<file path="src/rtl/if_stage.sv">
// Instruction-fetch stage: holds the PC, issues one instruction-memory read per
// instruction, and computes the next PC once branch resolution has been gathered.
module if_stage #(
    parameter logic [31:0] RESET_PC = 32'h0000_0000,
    parameter logic [31:0] PC_STEP  = 32'd4
) (
    input  logic        clk,
    input  logic        reset,
    input  logic        Controller_branch,
    input  logic        Controller_branch_kick_up,
    input  logic        ALU_Zero,
    input  logic        ALU_Zero_kick_up,
    input  logic [31:0] imme,
    input  logic        imme_kick_up,
    output logic        instruction_kick_up,
    output logic        inst_mem_read_enable,
    output logic [31:0] inst_mem_read_addr
);

    typedef enum logic [1:0] {
        S_IDLE,
        S_ISSUE,
        S_DELIVER,
        S_RESOLVE
    } state_t;

    state_t      state_q, state_d;
    logic [31:0] pc_q, pc_d;
    logic        rd_en_q, rd_en_d;
    logic        kick_q, kick_d;
    logic        have_br_q, have_br_d;
    logic        have_z_q, have_z_d;
    logic        have_imm_q, have_imm_d;
    logic        br_q, br_d;
    logic        z_q, z_d;
    logic [31:0] imm_q, imm_d;

    logic        eff_have_br, eff_have_z, eff_have_imm;
    logic        eff_br, eff_z;
    logic [31:0] eff_imm;
    logic        resolve;

    // A strobe in the current cycle takes precedence over the latched copy.
    always_comb begin
        eff_have_br  = have_br_q | Controller_branch_kick_up;
        eff_have_z   = have_z_q | ALU_Zero_kick_up;
        eff_have_imm = have_imm_q | imme_kick_up;
        eff_br       = Controller_branch_kick_up ? Controller_branch : br_q;
        eff_z        = ALU_Zero_kick_up ? ALU_Zero : z_q;
        eff_imm      = imme_kick_up ? imme : imm_q;
        resolve      = (state_q == S_RESOLVE) && eff_have_br &&
                       (!eff_br || (eff_have_z && eff_have_imm));
    end

    always_comb begin
        state_d    = state_q;
        pc_d       = pc_q;
        have_br_d  = eff_have_br;
        have_z_d   = eff_have_z;
        have_imm_d = eff_have_imm;
        br_d       = eff_br;
        z_d        = eff_z;
        imm_d      = eff_imm;

        case (state_q)
            S_IDLE:    state_d = S_ISSUE;
            S_ISSUE:   state_d = S_DELIVER;
            S_DELIVER: state_d = S_RESOLVE;
            S_RESOLVE: begin
                if (resolve) begin
                    // Resolving strobes are consumed here and never carry over.
                    pc_d       = (eff_br && eff_z) ? pc_q + eff_imm : pc_q + PC_STEP;
                    state_d    = S_ISSUE;
                    have_br_d  = 1'b0;
                    have_z_d   = 1'b0;
                    have_imm_d = 1'b0;
                    br_d       = 1'b0;
                    z_d        = 1'b0;
                    imm_d      = 32'h0;
                end
            end
            default:   state_d = S_IDLE;
        endcase

        rd_en_d = (state_d == S_ISSUE);
        kick_d  = (state_d == S_DELIVER);
    end

    always_ff @(posedge clk or posedge reset) begin
        if (reset) begin
            state_q    <= S_IDLE;
            pc_q       <= RESET_PC;
            rd_en_q    <= 1'b0;
            kick_q     <= 1'b0;
            have_br_q  <= 1'b0;
            have_z_q   <= 1'b0;
            have_imm_q <= 1'b0;
            br_q       <= 1'b0;
            z_q        <= 1'b0;
            imm_q      <= 32'h0;
        end else begin
            state_q    <= state_d;
            pc_q       <= pc_d;
            rd_en_q    <= rd_en_d;
            kick_q     <= kick_d;
            have_br_q  <= have_br_d;
            have_z_q   <= have_z_d;
            have_imm_q <= have_imm_d;
            br_q       <= br_d;
            z_q        <= z_d;
            imm_q      <= imm_d;
        end
    end

    assign inst_mem_read_enable = rd_en_q;
    assign instruction_kick_up  = kick_q;
    assign inst_mem_read_addr   = pc_q;

endmodule

</file>
<file path="config.mk">
export PLATFORM = asap7
export DESIGN_NAME = if_stage
export DESIGN_NICKNAME = d
export VERILOG_FILES = /design/src/rtl/if_stage.sv
export SDC_FILE = /design/constraint.sdc
export NUM_CORES = 1
export LEC_CHECK = 0
export BUFFER_PORTS_ARGS = -buffer_cell BUFx2_ASAP7_75t_R
export CORE_ASPECT_RATIO = 0.75
export CORE_MARGIN = 1
export CORE_UTILIZATION = 45
export CORNER = TC
export CTS_CLUSTER_SIZE = 16
export DETAILED_ROUTE_END_ITERATION = 12
export GPL_ROUTABILITY_DRIVEN = 0
export GPL_TIMING_DRIVEN = 0
export PLACE_DENSITY_LB_ADDON = 0.12
export SLEW_MARGIN = 20
export SYNTH_ARGS = -nofsm -noshare
export SYNTH_HDL_FRONTEND = slang
export SYNTH_SLANG_ARGS = --single-unit
</file>
<file path="constraint.sdc">
# times in ps, capacitances in fF
create_clock -name clk -period 680 [get_ports clk]
set_input_delay 0 -clock clk [delete_from_list [all_inputs] [get_ports clk]]
set_output_delay 0 -clock clk [all_outputs]
set_load 5 [all_outputs]
</file>
<file path="asap7_excerpts/config.mk">
# Excerpt of asap7/config.mk
# A value set with ?= is a default, which the design's own settings replace.
export DONT_USE_CELLS          = *x1p*_ASAP7* *xp*_ASAP7*
export DONT_USE_CELLS          += SDF* ICG*
export PLACE_DENSITY ?= 0.60
export MIN_ROUTING_LAYER       ?= M2
export MIN_CLK_ROUTING_LAYER   ?= M4
export MAX_ROUTING_LAYER       ?= M7
</file>
<file path="asap7_excerpts/tech.lef">
# Excerpt of asap7/lef/asap7_tech_1x_201209.lef
LAYER M1
  TYPE ROUTING ;
  DIRECTION VERTICAL ;
  PITCH 0.036 ;
  WIDTH 0.018 ;
END M1
LAYER M2
  TYPE ROUTING ;
  DIRECTION HORIZONTAL ;
  WIDTH 0.018 ;
  PITCH 0.045 0.036 ;
END M2
LAYER M3
  TYPE ROUTING ;
  DIRECTION VERTICAL ;
  PITCH 0.036 ;
  WIDTH 0.018 ;
END M3
LAYER M4
  TYPE ROUTING ;
  DIRECTION HORIZONTAL ;
  PITCH 0.048 ;
  WIDTH 0.024 ;
END M4
LAYER M5
  TYPE ROUTING ;
  DIRECTION VERTICAL ;
  PITCH 0.048 ;
  WIDTH 0.024 ;
END M5
LAYER M6
  TYPE ROUTING ;
  DIRECTION HORIZONTAL ;
  PITCH 0.064 ;
  WIDTH 0.032 ;
END M6
LAYER M7
  TYPE ROUTING ;
  DIRECTION VERTICAL ;
  PITCH 0.064 ;
  WIDTH 0.032 ;
  TYPE ROUTING ;
  DIRECTION VERTICAL ;
END M7
# Excerpt of asap7/lef/asap7sc7p5t_28_R_1x_220121a.lef
SITE asap7sc7p5t
  CLASS CORE ;
  SIZE 0.054 BY 0.270 ;
END asap7sc7p5t
</file>
<file path="asap7_excerpts/setRC.tcl">
# Excerpt of asap7/setRC.tcl
# kohm/um and fF/um, for estimates until the routed wires are extracted.
set_layer_rc -layer M2 -resistance 4.62311E-02 -capacitance 1.84542E-01
set_layer_rc -layer M3 -resistance 3.63251E-02 -capacitance 1.53955E-01
set_layer_rc -layer M4 -resistance 2.03083E-02 -capacitance 1.89434E-01
set_layer_rc -layer M5 -resistance 1.93005E-02 -capacitance 1.71593E-01
set_layer_rc -layer M6 -resistance 1.18619E-02 -capacitance 1.76146E-01
set_layer_rc -layer M7 -resistance 1.25311E-02 -capacitance 1.47030E-01
set_wire_rc -signal -resistance 3.23151E-02 -capacitance 1.73323E-01
set_wire_rc -clock -resistance 5.13971E-02 -capacitance 1.44549E-01
</file>
<file path="asap7_excerpts/cells.lib">
/* An excerpt, not the whole library; the values are those that the flow read. It holds, for a
   selection of cell families, the type with the most total area after synthesis of run 1. It also
   covers part of the worst setup path after synthesis of run 1. Delay tables are given for some
   arcs of that path, cut to the rows and columns near its slews and loads. Of an arc's conditions,
   only those that set its delay on the path are kept. The other tables are samples, cut to their
   first index points. All files have the units and conditions of the first. Other cells, attributes
   and tables are omitted. */
/* asap7/lib/NLDM/asap7sc7p5t_AO_RVT_TT_nldm_211120.lib.gz */
library (asap7sc7p5t_AO_RVT_TT_nldm_211120) {
  delay_model : table_lookup;
  capacitive_load_unit (1,ff);
  leakage_power_unit : "1pW";
  time_unit : "1ps";
  voltage_unit : "1V";
  nom_temperature : 25;
  nom_voltage : 0.7;
  operating_conditions (PVT_0P7V_25C) {
    process : 1;
    temperature : 25;
    voltage : 0.7;
  }
  power_lut_template (power_template_7x7_x1) {
    variable_1 : input_transition_time;
    variable_2 : total_output_net_capacitance;
  }
  cell (AO21x1_ASAP7_75t_R) {
    area : 0.08748;
    leakage_power () {
      value : 121.333;
    }
    pin (Y) {
      direction : output;
      function : "(A1 * A2) + (B)";
      internal_power () {
        related_pin : "B";
        when : "(!A1 * !A2)";
        rise_power (power_template_7x7_x1) {
          index_1 ("5, 10, 20");
          index_2 ("0.72, 1.44, 2.88");
          values ( \
            "0.101072, 0.105126, 0.108445", \
            "0.096912, 0.100737, 0.104178", \
            "0.092836, 0.0960597, 0.100402" \
          );
        }
      }
    }
    pin (A1) {
      direction : input;
      capacitance : 0.556025;
    }
    pin (A2) {
      direction : input;
      capacitance : 0.57002;
    }
    pin (B) {
      direction : input;
      capacitance : 0.570737;
    }
  }
}
/* asap7/lib/NLDM/asap7sc7p5t_INVBUF_RVT_TT_nldm_220122.lib.gz */
library (asap7sc7p5t_INVBUF_RVT_TT_nldm_211120) {
  lu_table_template (delay_template_7x7_x1) {
    variable_1 : input_net_transition;
    variable_2 : total_output_net_capacitance;
  }
  cell (BUFx3_ASAP7_75t_R) {
    area : 0.08748;
    pin (Y) {
      direction : output;
      function : "A";
      timing () {
        related_pin : "A";
        timing_sense : positive_unate;
        timing_type : combinational;
        cell_fall (delay_template_7x7_x1) {
          index_1 ("5, 10, 20");
          index_2 ("5.76, 11.52, 23.04");
          values ( \
            "22.6254, 29.2754, 41.9648", \
            "24.3236, 30.9962, 43.6936", \
            "27.9728, 34.4761, 47.1618" \
          );
        }
      }
    }
    pin (A) {
      direction : input;
      capacitance : 0.62959;
    }
  }
  cell (INVx1_ASAP7_75t_R) {
    area : 0.04374;
    pin (Y) {
      direction : output;
      function : "!A";
      timing () {
        related_pin : "A";
        timing_sense : negative_unate;
        timing_type : combinational;
        cell_rise (delay_template_7x7_x1) {
          index_1 ("10, 20");
          index_2 ("0.72, 1.44, 2.88");
          values ( \
            "8.69936, 11.6159, 17.3129", \
            "11.5932, 15.2686, 21.1646" \
          );
        }
      }
    }
    pin (A) {
      direction : input;
      capacitance : 0.619928;
    }
  }
}
/* asap7/lib/NLDM/asap7sc7p5t_OA_RVT_TT_nldm_211120.lib.gz */
library (asap7sc7p5t_OA_RVT_TT_nldm_211120) {
  lu_table_template (delay_template_7x7_x1) {
    variable_1 : input_net_transition;
    variable_2 : total_output_net_capacitance;
  }
  cell (OA211x2_ASAP7_75t_R) {
    area : 0.11664;
    pin (Y) {
      direction : output;
      function : "(A1 * B * C) + (A2 * B * C)";
      timing () {
        related_pin : "B";
        timing_sense : positive_unate;
        timing_type : combinational;
        when : "(A1 * !A2 * C)";
        cell_rise (delay_template_7x7_x1) {
          index_1 ("5, 10, 20");
          index_2 ("1.44, 2.88, 5.76");
          values ( \
            "26.8818, 31.0281, 37.9467", \
            "28.1596, 32.3016, 39.224", \
            "30.5514, 34.6914, 41.607" \
          );
        }
      }
    }
    pin (A1) {
      direction : input;
      capacitance : 0.488092;
    }
    pin (A2) {
      direction : input;
      capacitance : 0.516908;
    }
    pin (B) {
      direction : input;
      capacitance : 0.393812;
    }
    pin (C) {
      direction : input;
      capacitance : 0.404454;
    }
  }
}
/* asap7/lib/NLDM/asap7sc7p5t_SEQ_RVT_TT_nldm_220123.lib */
library (asap7sc7p5t_SEQ_RVT_TT_nldm_220123) {
  lu_table_template (delay_template_7x7) {
    variable_1 : input_net_transition;
    variable_2 : total_output_net_capacitance;
  }
  power_lut_template (passive_power_template_7x1) {
    variable_1 : input_transition_time;
  }
  cell (DFFASRHQNx1_ASAP7_75t_R) {
    area : 0.37908;
    leakage_power () {
      value : 288.555;
    }
    pin (QN) {
      direction : output;
      function : "IQN";
      timing () {
        related_pin : "CLK";
        timing_sense : non_unate;
        timing_type : rising_edge;
        cell_fall (delay_template_7x7) {
          index_1 ("5, 10");
          index_2 ("0.72, 1.44, 2.88");
          values ( \
            "52.3163, 58.133, 67.2161", \
            "54.0278, 59.8579, 68.9454" \
          );
        }
      }
    }
    pin (CLK) {
      direction : input;
      capacitance : 0.462899;
      internal_power () {
        when : "(!D * !RESETN * !SETN * !QN)";
        rise_power (passive_power_template_7x1) {
          index_1 ("5, 10, 20");
          values ( \
            "0.267014, 0.264108, 0.259228" \
          );
        }
      }
    }
    pin (D) {
      direction : input;
      capacitance : 0.561679;
    }
    pin (RESETN) {
      direction : input;
      capacitance : 0.73979;
    }
    pin (SETN) {
      direction : input;
      capacitance : 1.07945;
    }
    ff (IQN,IQNN) {
      clear : "!SETN";
      clocked_on : "CLK";
      next_state : "!D";
      preset : "!RESETN";
    }
  }
}
/* asap7/lib/NLDM/asap7sc7p5t_SIMPLE_RVT_TT_nldm_211120.lib.gz */
library (asap7sc7p5t_SIMPLE_RVT_TT_nldm_211120) {
  lu_table_template (delay_template_7x7_x1) {
    variable_1 : input_net_transition;
    variable_2 : total_output_net_capacitance;
  }
  cell (AND5x2_ASAP7_75t_R) {
    area : 0.2916;
    pin (Y) {
      direction : output;
      function : "(A * B * C * D * E)";
      timing () {
        related_pin : "E";
        timing_sense : positive_unate;
        timing_type : combinational;
        cell_rise (delay_template_7x7_x1) {
          index_1 ("10, 20, 40");
          index_2 ("5.76, 11.52");
          values ( \
            "50.8171, 63.9418", \
            "52.7088, 65.8344", \
            "55.7327, 68.8504" \
          );
        }
      }
    }
    pin (A) {
      direction : input;
      capacitance : 0.997415;
    }
    pin (B) {
      direction : input;
      capacitance : 0.948971;
    }
    pin (C) {
      direction : input;
      capacitance : 0.977818;
    }
    pin (D) {
      direction : input;
      capacitance : 0.947618;
    }
    pin (E) {
      direction : input;
      capacitance : 0.934934;
    }
  }
  cell (OR2x2_ASAP7_75t_R) {
    area : 0.08748;
    pin (Y) {
      direction : output;
      function : "(A) + (B)";
      timing () {
        related_pin : "B";
        timing_sense : positive_unate;
        timing_type : combinational;
        cell_fall (delay_template_7x7_x1) {
          index_1 ("20, 40");
          index_2 ("1.44, 2.88");
          values ( \
            "27.3217, 30.7461", \
            "33.2661, 36.7419" \
          );
        }
      }
    }
    pin (A) {
      direction : input;
      capacitance : 0.506717;
    }
    pin (B) {
      direction : input;
      capacitance : 0.520764;
    }
  }
  cell (OR5x1_ASAP7_75t_R) {
    area : 0.11664;
    pin (Y) {
      direction : output;
      function : "(A) + (B) + (C) + (D) + (E)";
      timing () {
        related_pin : "B";
        timing_sense : positive_unate;
        timing_type : combinational;
        cell_fall (delay_template_7x7_x1) {
          index_1 ("10, 20, 40");
          index_2 ("1.44, 2.88, 5.76");
          values ( \
            "45.8883, 53.1285, 65.0112", \
            "48.015, 55.2629, 67.1346", \
            "52.3407, 59.5825, 71.4489" \
          );
        }
      }
    }
    pin (A) {
      direction : input;
      capacitance : 0.516661;
    }
    pin (B) {
      direction : input;
      capacitance : 0.469667;
    }
    pin (C) {
      direction : input;
      capacitance : 0.468006;
    }
    pin (D) {
      direction : input;
      capacitance : 0.468636;
    }
    pin (E) {
      direction : input;
      capacitance : 0.505944;
    }
  }
  cell (XNOR2x2_ASAP7_75t_R) {
    area : 0.16038;
    leakage_power () {
      value : 236.537;
    }
    pin (Y) {
      direction : output;
      function : "(A * B) + (!A * !B)";
    }
    pin (A) {
      direction : input;
      capacitance : 0.972655;
    }
    pin (B) {
      direction : input;
      capacitance : 0.940348;
    }
  }
}
</file>
* Yosys cells after proc, flatten, opt, wreduce, memory -nomap -nowiden
Cells that the tools add are included.
** Operators by class
- Add/subtract/negate cells :: 2
- $mul :: 0
- Divide/modulo/power cells :: 0
- Magnitude comparators :: 0
- Equal/unequal tests :: 5
- Shift operators :: 0
- Multiplexer cells :: 18
- Bitwise logic cells :: 3
- Reductions and logical operators :: 8
** Operator list (number)
- 32-bit two-way mux :: 4
- 32-bit by 3-bit adder with 32-bit output, second input constant :: 1
- 32-bit adder :: 1
- 1-bit two-way mux :: 12
- 2-bit case mux with 4 select lines :: 1
- 2-bit equality test, second input constant :: 3
- 2-bit by 1-bit equality test with 1-bit output, second input constant :: 2
- 1-bit logical AND :: 4
- 1-bit OR :: 3
- 2-bit zero test :: 1
- 2-bit two-way mux :: 1
- 2-bit AND reduction :: 1
- 1-bit zero test :: 1
- 1-bit logical OR :: 1
** Word-level totals
- Register bits :: 73
- Latch bits :: 0
- Bits in writable memories :: 0
- Memory bits (read-only) :: 0
- Output and inout bits :: 34
- Word-level logic and storage cells :: 46
- Memories :: 0

* Longest topological paths before layout
Gate-level depths: netlist of run 1.
- Depth in word-level cells :: 7
- Mapped depth :: 14
- Mapped depth without buffers :: 12

* Least setup slack after synthesis of run 1
OpenSTA, ideal clock, no wires.
- Kind :: register -> register
- Start :: register pc_q[3], in the netlist inst_mem_read_addr[3]
- End :: register pc_q[31], in the netlist inst_mem_read_addr[31]
- Arrival :: 447.8 ps
- Required time :: 658.0 ps
- Setup slack :: 210.2 ps
- Stages on the path, launching flop included :: 12
- Path buffers :: 2
- Clock period less this slack :: 469.8 ps
- Path through :: DFFASRHQNx1 > BUFx6f > OR5x1 > OR5x1 > BUFx3 > OR4x1 > OR5x1 > OR2x2 > OA211x2 > INVx1 > OA211x2 > AND5x2
** Between the ends
- Longest elaborated chain between the ends :: 2
- Elaborated cells between the ends (all ways) :: 3
- Those cells by class :: add/sub: 2; mux: 1
** Ends and longest elaborated chain
- start, declared :: RTL line 28 : logic [31:0] pc_q, pc_d;
- start signal, assigned :: RTL line 103 : pc_q <= pc_d;
- 32-bit by 3-bit adder with 32-bit output or 32-bit adder (tied branches) :: RTL line 72 : pc_d = (eff_br && eff_z) ? pc_q + eff_imm : pc_q + PC_STEP;
- 32-bit two-way mux (*) :: RTL line 72
Mark *: on every way between the ends. The rest lies on a longest branch, timed or not.
A chain may end at the register's enable or synchronous reset.

* Worst setup path in the final report of run 1
Same ends and word-level chain as after synthesis.

* Use of the excerpt's cells after synthesis of run 1
** Instances and area
- DFFASRHQNx1 :: number 73, area of all instances 27.673 µm²
- AO21x1 :: number 93, area of all instances 8.136 µm²
- XNOR2x2 :: number 35, area of all instances 5.613 µm²
- OR2x2 :: number 47, area of all instances 4.112 µm²
- OA211x2 :: number 24, area of all instances 2.799 µm²
- INVx1 :: number 53, area of all instances 2.318 µm²
- OR5x1 :: number 10, area of all instances 1.166 µm²
- AND5x2 :: number 1, area of all instances 0.292 µm²
- BUFx3 :: number 2, area of all instances 0.175 µm²
- other types (30) :: number 473, area of all instances 49.689 µm²
- all cells :: number 811, area of all instances 101.973 µm²

* Slew, load and delay along the worst setup path after synthesis of run 1
OpenSTA, ideal clock, no wires.
** Start of the path
- Kind :: register -> register
- Launch clock arrival :: 0.0 ps
** Arcs
- DFFASRHQNx1 :: arc CLK -> QN, edge in and out rise -> fall, input transition 0.0 ps, fanout 1, load 1.20 fF, arc delay 54.5 ps, arrival at the output 54.5 ps
- BUFx6f :: arc A -> Y, edge in and out fall -> fall, input transition 25.6 ps, fanout 8, load 4.75 fF, arc delay 24.4 ps, arrival at the output 78.9 ps
- OR5x1 :: arc B -> Y, edge in and out fall -> fall, input transition 10.5 ps, fanout 4, load 2.63 fF, arc delay 52.0 ps, arrival at the output 130.9 ps
- OR5x1 :: arc E -> Y, edge in and out fall -> fall, input transition 29.8 ps, fanout 1, load 0.63 fF, arc delay 49.4 ps, arrival at the output 180.3 ps
- BUFx3 :: arc A -> Y, edge in and out fall -> fall, input transition 15.7 ps, fanout 9, load 6.27 fF, arc delay 27.0 ps, arrival at the output 207.3 ps
- OR4x1 :: arc A -> Y, edge in and out fall -> fall, input transition 18.6 ps, fanout 7, load 3.85 fF, arc delay 48.9 ps, arrival at the output 256.3 ps
- OR5x1 :: arc D -> Y, edge in and out fall -> fall, input transition 34.9 ps, fanout 3, load 1.63 fF, arc delay 56.0 ps, arrival at the output 312.2 ps
- OR2x2 :: arc B -> Y, edge in and out fall -> fall, input transition 23.0 ps, fanout 4, load 2.13 fF, arc delay 29.9 ps, arrival at the output 342.1 ps
- OA211x2 :: arc A2 -> Y, edge in and out fall -> fall, input transition 14.1 ps, fanout 1, load 0.62 fF, arc delay 31.8 ps, arrival at the output 373.9 ps
- INVx1 :: arc A -> Y, edge in and out fall -> rise, input transition 12.8 ps, fanout 1, load 0.39 fF, arc delay 8.1 ps, arrival at the output 382.0 ps
- OA211x2 :: arc B -> Y, edge in and out rise -> rise, input transition 8.0 ps, fanout 1, load 0.93 fF, arc delay 26.2 ps, arrival at the output 408.2 ps
- AND5x2 :: arc E -> Y, edge in and out rise -> rise, input transition 13.2 ps, fanout 1, load 0.56 fF, arc delay 39.6 ps, arrival at the output 447.8 ps
** At the end point
- Arrival :: 447.8 ps
- Required time :: 658.0 ps
- Setup slack :: 210.2 ps

==> results of run 1 <==
final timing paths:
check	endpoint	cells past startpoint	slack [ps]
setup / recovery	inst_mem_read_addr[31]	11	162
hold / removal	imm_q[12]	5	0.2
setup reg to reg	inst_mem_read_addr[31]	11	162
hold reg to reg	have_imm_q	1	56
max in group asynchronous	imm_q[13]	8	609
min in group asynchronous	br_q	7	9
cell type report:
class,instances,area share (%)
inverter,53,1.93
multi-input combinational,644,56.7
sequential,73,22.8
tap,94,2.25
buffer,40,2.48
clock inverter,7,1.07
clock buffer,9,0.755
tie,73,2.63
timing repair buffer,151,9.46
layer usage:
layer,vias up,part of all wire [%],GRT usage (%)
M1,3300,-,-
M2,4924,43,31.3
M3,609,44,21.5
M4,66,11,3.01
M5,0,1.8,2.02
M6,0,0,0
M7,-,0,0
worst min-delay path, stage by stage:
cell	delay, ps
BUFx2	15
BUFx2	17
NAND2x1	17
AND2x2	29
NOR2x1	12
per-stage QoR:
stage	setup WS, ps	cells
4_1_cts	169	1143
2_1_floorplan	210	883
3_5_place_dp	175	1050
5_1_grt	156	1144
3_3_place_gp	175	1048
6_report	162	1144
power by group:
group / leakage [nW] / switching, mW / total (mW) / internal [mW]
logic: 75.1 / 0.407 / 0.725 / 0.318
clock network: 2.22 / 0.0643 / 0.0965 / 0.0323
registers: 12.3 / 0.0353 / 0.222 / 0.187
state kept, by name (all words and copies together) (netlist names):
name / flops
inst_mem_read_enable: 1
br_q: 1
inst_mem_read_addr: 32
imm_q: 32
state_q: 2
instruction_kick_up: 1
have_imm_q: 1
have_br_q: 1
have_z_q: 1
z_q: 1
layout by cell type, fill, tap and decap left out, types with 33 or more instances in the layout:
cell,instances
OA21x2,45
NOR2x1,33
BUFx2,186
NAND2x1,62
AO21x1,93
OR2x2,47
INVx1,52
AND2x2,60
DFFASRHQNx1,73
TIEHIx1,73
OR3x1,33
XNOR2x2,35
cells by family after synthesis:
logic type,Yosys count
buffers and inverters,93
XOR/XNOR,38
adder cells (fa/ha/maj),16
AND/OR/NAND/NOR,331
flip-flops,73
AO/OA/AOI/OAI,259
other,1
==> flow_metrics.tcl, run 1 <==
set metrics [dict create \
    clock_latency_ps 71 \
    die_h_um 15.0 \
    clk_pin_slew_ps 33 \
    synth_adder_area_share_pct 2.13 \
    async_reset_ff_share_pct 100 \
    viasPerCell 7.78 \
    finalInstanceArea_um2 122 \
    layout_min_cycle_time_ps 518 \
    core-area_um2 220 \
    critPathSlowestCell "OR5x1" \
    cts-root-buf "BUFx4" \
    io_pins 73 \
    clk_path_buf_depth 2 \
    final.fill_count 1307 \
    cp-start-kind "register" \
    status "completed" \
    synth_top_cell_area_share_pct 27.1 \
    vias 8899 \
    power_mw 1.04 \
    syn_avg_cell_area_um2 0.126 \
    maxCapViolCount 0 \
    ys_types 39 \
    setup_viol 0 \
    std_cell_rows 47 \
    power.leakage_nw 89.7 \
    grt.total_usage_pct 11.8 \
    drc 0 \
    hold_viol 0 \
    m3RoutedLength_um 1270 \
    crit_arrival_ps 571 \
    nNetsFinal 1085 \
    regArea_um2 27.7 \
    final_max_slew_viol_count 0 \
    ir_drop_mv 2.04 \
    hold_ws_ps 0.175 \
    synth_top_cell_by_area "DFFASRHQNx1" \
    dr.first_iter.drc_count 241 \
    hold_path.class "input port to register" \
    final.setup.tns_ps 0 \
    grt_max_degree 31 \
    synthTopCellsByArea "DFFASRHQNx1 (27%), AO21x1 (8.0%), XNOR2x2 (5.5%)" \
    synth_cells 811 \
    timing.critical_path.buf_inv 3 \
    cts_made_buffers 9 \
    port_buffers 71 \
    post-route-util_pct 55.3 \
    finalCritPeriodShare_pct 76.2 \
    route.layer.m2.wl_um 1230 \
    yosysSeqAreaShare_pct 27.1 \
    cts_hold_buf 77 \
    synthToLayoutAreaGrowth_pct 19.3 \
    postRouteAntennaNets 0 \
    cts_tree "done" \
    cpLargestDelayFamily "simple AND/OR/NAND/NOR gates" \
    rsz0062_at_grt "false" \
    drt_wl_total_um 2880 \
    drive_above_1_share_pct 42.8 \
    synth_comb_area_leader "simple AND/OR/NAND/NOR gates" \
    timing.rr.start "inst_mem_read_addr[3]" \
    cts_sinks 73 \
    worstPathMaxFanout 9 \
    slowest_delay_ps 65 \
    synth_compound_area_share_pct 28.3 \
    cp_cell_sequence "BUFx6f > OR5x1 > OR5x1 > BUFx3 > OR4x1 > OR5x1 > OR2x2 > OA211x2 > INVx1 > OA211x2 > AND5x2" \
    syn_area_um2 102 \
    crit_required_ps 733 \
    antenna_cells 0 \
    tightest_slew_ps 110 \
    yosys.area_share.simple_pct 31.2 \
    cts_setup_buffers 0 \
    globalRouteOverflowTotal 0 \
    cpMostUsedCell "OR5x1" \
    yosys_warnings 1 \
    placed_area_um2 114 \
    route.m4.wl_um 326 \
    synth_common_cells "AO21x1 (93), DFFASRHQNx1 (73), NAND2x1 (62)" \
    grt_pass1_wl_um 4280 \
    hpwlAfterDp_um 2150 \
    power_per_cell_area_nw_per_um2 8590 \
    drt-wirelength-per-cell_um 2.52 \
    initial_core_util_pct 46.4 \
    ys_ff_latch 73 \
    timing.fmax_mhz 1930 \
    multi_input_area_um2 68.9 \
    synth_ff_type "DFFASRHQNx1" \
    worstSetupPathType "register to register" \
    max_slew_margin_pct 65.5 \
    dieArea_um2 291 \
    fp.dieW_um 19.4 \
    cts.repair.resized 0 \
    grt_pass1_vias 7677 \
    crit_start "inst_mem_read_addr[3]" \
    endpoint_kind "register" \
    cts_max_level 3 \
    finClkSkew_ps 6.22 \
    yosysMostFrequentCell "AO21x1" \
    firstDrtPassIters 4 \
    hold_start "imme[12]" \
    synthXorXnorAreaFrac_pct 5.98 \
]
Power figures use the tool's default switching activity.
==> run 2: changes to the inputs <==
==> constraint.sdc (replaced) <==
# times in ps, capacitances in fF
create_clock -name clk -period 510 [get_ports clk]
set_input_delay 0 -clock clk [delete_from_list [all_inputs] [get_ports clk]]
set_output_delay 0 -clock clk [all_outputs]
set_load 5 [all_outputs]
==> run 2 against run 1 <==
Against the previous run:
- combinational power up 34%
- first-iteration DRC count up 7.1%
- power up 34%
- critical path depth unchanged
- fmax up 3.1%
- clock power up 34%
- clock skew down 0.22 ps
- global-route usage about the same
- worst setup slack worse by 150 ps
- non-clock buffer count up 4
- wire length up 0.10%
==> flow_metrics.tcl, run 2 (synthesis gave the netlist of run 1 again) <==
set metrics [dict create \
    nNetsFinal 1089 \
    worstPathMaxFanout 9 \
    fp.dieW_um 19.4 \
    drt-wirelength-per-cell_um 2.51 \
    finalCritPeriodShare_pct 98.5 \
    cts-root-buf "BUFx4" \
    globalRouteOverflowTotal 0 \
    power.leakage_nw 90.7 \
    cp-start-kind "register" \
    clk_pin_slew_ps 33 \
    tightest_slew_ps 111 \
    grt_pass1_wl_um 4280 \
    std_cell_rows 47 \
    layout_common_cells "BUFx2 (186), AO21x1 (93), DFFASRHQNx1 (73), TIEHIx1 (73), NAND2x1 (62)" \
    cp_cell_sequence "BUFx6f > OR5x1 > OR5x1 > BUFx6f > OR4x2 > OR5x1 > OR2x2 > OA211x2 > INVx1 > OA211x2 > AND5x2" \
    synthToLayoutAreaGrowth_pct 19.7 \
    grt.total_usage_pct 11.8 \
    port_buffers 71 \
    cts_tree "done" \
    setup_viol 0 \
    finalInstanceArea_um2 122 \
    cts_made_buffers 9 \
    core-area_um2 220 \
    finClkSkew_ps 6.00 \
    crit_required_ps 562 \
    layout_min_cycle_time_ps 502 \
    rsz0062_at_grt "false" \
    placed_area_um2 114 \
    endpoint_kind "register" \
    grt_pass1_vias 7691 \
    timing.critical_path.buf_inv 3 \
    clock_latency_ps 71 \
    initial_core_util_pct 46.4 \
    cpMostUsedCell "OR5x1" \
    maxCapViolCount 0 \
    drt_wl_total_um 2880 \
    final_max_slew_viol_count 0 \
    viasPerCell 7.79 \
    grt_max_degree 31 \
    hold_path.class "input port to register" \
    dr.first_iter.drc_count 258 \
    final.setup.tns_ps 0 \
    clk_path_buf_depth 2 \
    timing.fmax_mhz 1990 \
    hold_viol 0 \
    cts_max_level 3 \
    postRouteAntennaNets 0 \
    post-route-util_pct 55.5 \
    power_per_cell_area_nw_per_um2 11500 \
    drc 0 \
    worstSetupPathType "register to register" \
    dieArea_um2 291 \
    critPathSlowestCell "DFFASRHQNx1" \
    ir_drop_mv 2.73 \
    vias 8947 \
    firstDrtPassIters 4 \
    crit_arrival_ps 555 \
    slowest_delay_ps 66 \
    layout_commonest_cell "BUFx2" \
    die_h_um 15.0 \
    status "completed" \
    drive_above_1_share_pct 43.1 \
    hpwlAfterDp_um 2150 \
    cpLargestDelayFamily "simple AND/OR/NAND/NOR gates" \
    io_pins 73 \
    max_slew_margin_pct 65.2 \
    cts_sinks 73 \
    antenna_cells 0 \
]
[run 2: worst paths after layout]
check	from	end	slack [ps]	depth (start not counted)
max in group asynchronous	reset	imm_q[13]	438	8
min reg2reg	have_imm_q	have_imm_q	56	1
min in group asynchronous	reset	br_q	10	7
max reg2reg	inst_mem_read_addr[2]	inst_mem_read_addr[31]	8	11
min	imme[12]	imm_q[12]	0.4	5
max	inst_mem_read_addr[2]	inst_mem_read_addr[31]	8	11
[run 2: area by class of cell]
type                            count  area [um^2]
Buffer                             40         3.13
Clock buffer                        9        0.919
Clock inverter                      7         1.30
Fill cell                        1307         97.9
Inverter                           53         2.35
Multi-Input combinational cell    644         68.9
Sequential cell                    73         27.7
Tap cell                           94         2.74
Tie cell                           73         3.19
Timing Repair Buffer              155         11.9
[run 2: metal layers]
metal	routed length (um)	global-route usage, %	part of all wire (%)	up-vias
M7	0	0	0	-
M6	0	0	0	0
M5	48	2.02	1.7	0
M4	310	3.01	11	56
M3	1280	21.5	44	576
M2	1240	31.3	43	5007
M1	-	-	-	3308
[run 2: timing repair]
| item | in CTS | in global routing |
|---|---|---|
| gates resized for setup | 0 | 3 |
| pin swaps | 0 | 4 |
| endpoints found under the setup margin | 1 | 2 |
| hold buffers | 77 | 1 |
| setup buffers | 1 | 3 |
| hold endpoints to repair | 86 | 1 |
[run 2: tightest hold or removal path, stage by stage]
cell and delay (ps):
BUFx2 15, BUFx2 17, NAND2x1 17, AND2x2 29, NOR2x1 12
[run 2: through the flow]
step / std cells / worst slack (ps) / hold slack, ps / power [mW]
2_1_floorplan: 883 / 40.2 / 6.42 / 1.09
3_3_place_gp: 1048 / 5.10 / 30.1 / 1.24
3_5_place_dp: 1050 / 4.63 / 14.1 / 1.25
4_1_cts: 1144 / 0.921 / 0.172 / 1.39
5_1_grt: 1148 / 1.35 / 0.599 / 1.45
6_report: 1148 / 7.69 / 0.442 / 1.40
[run 2: power by group]
part	internal [mW]	total (mW)	switching, mW
logic	0.428	0.974	0.546
clock network	0.0430	0.129	0.0855
registers	0.250	0.296	0.0462
total	0.720	1.40	0.678
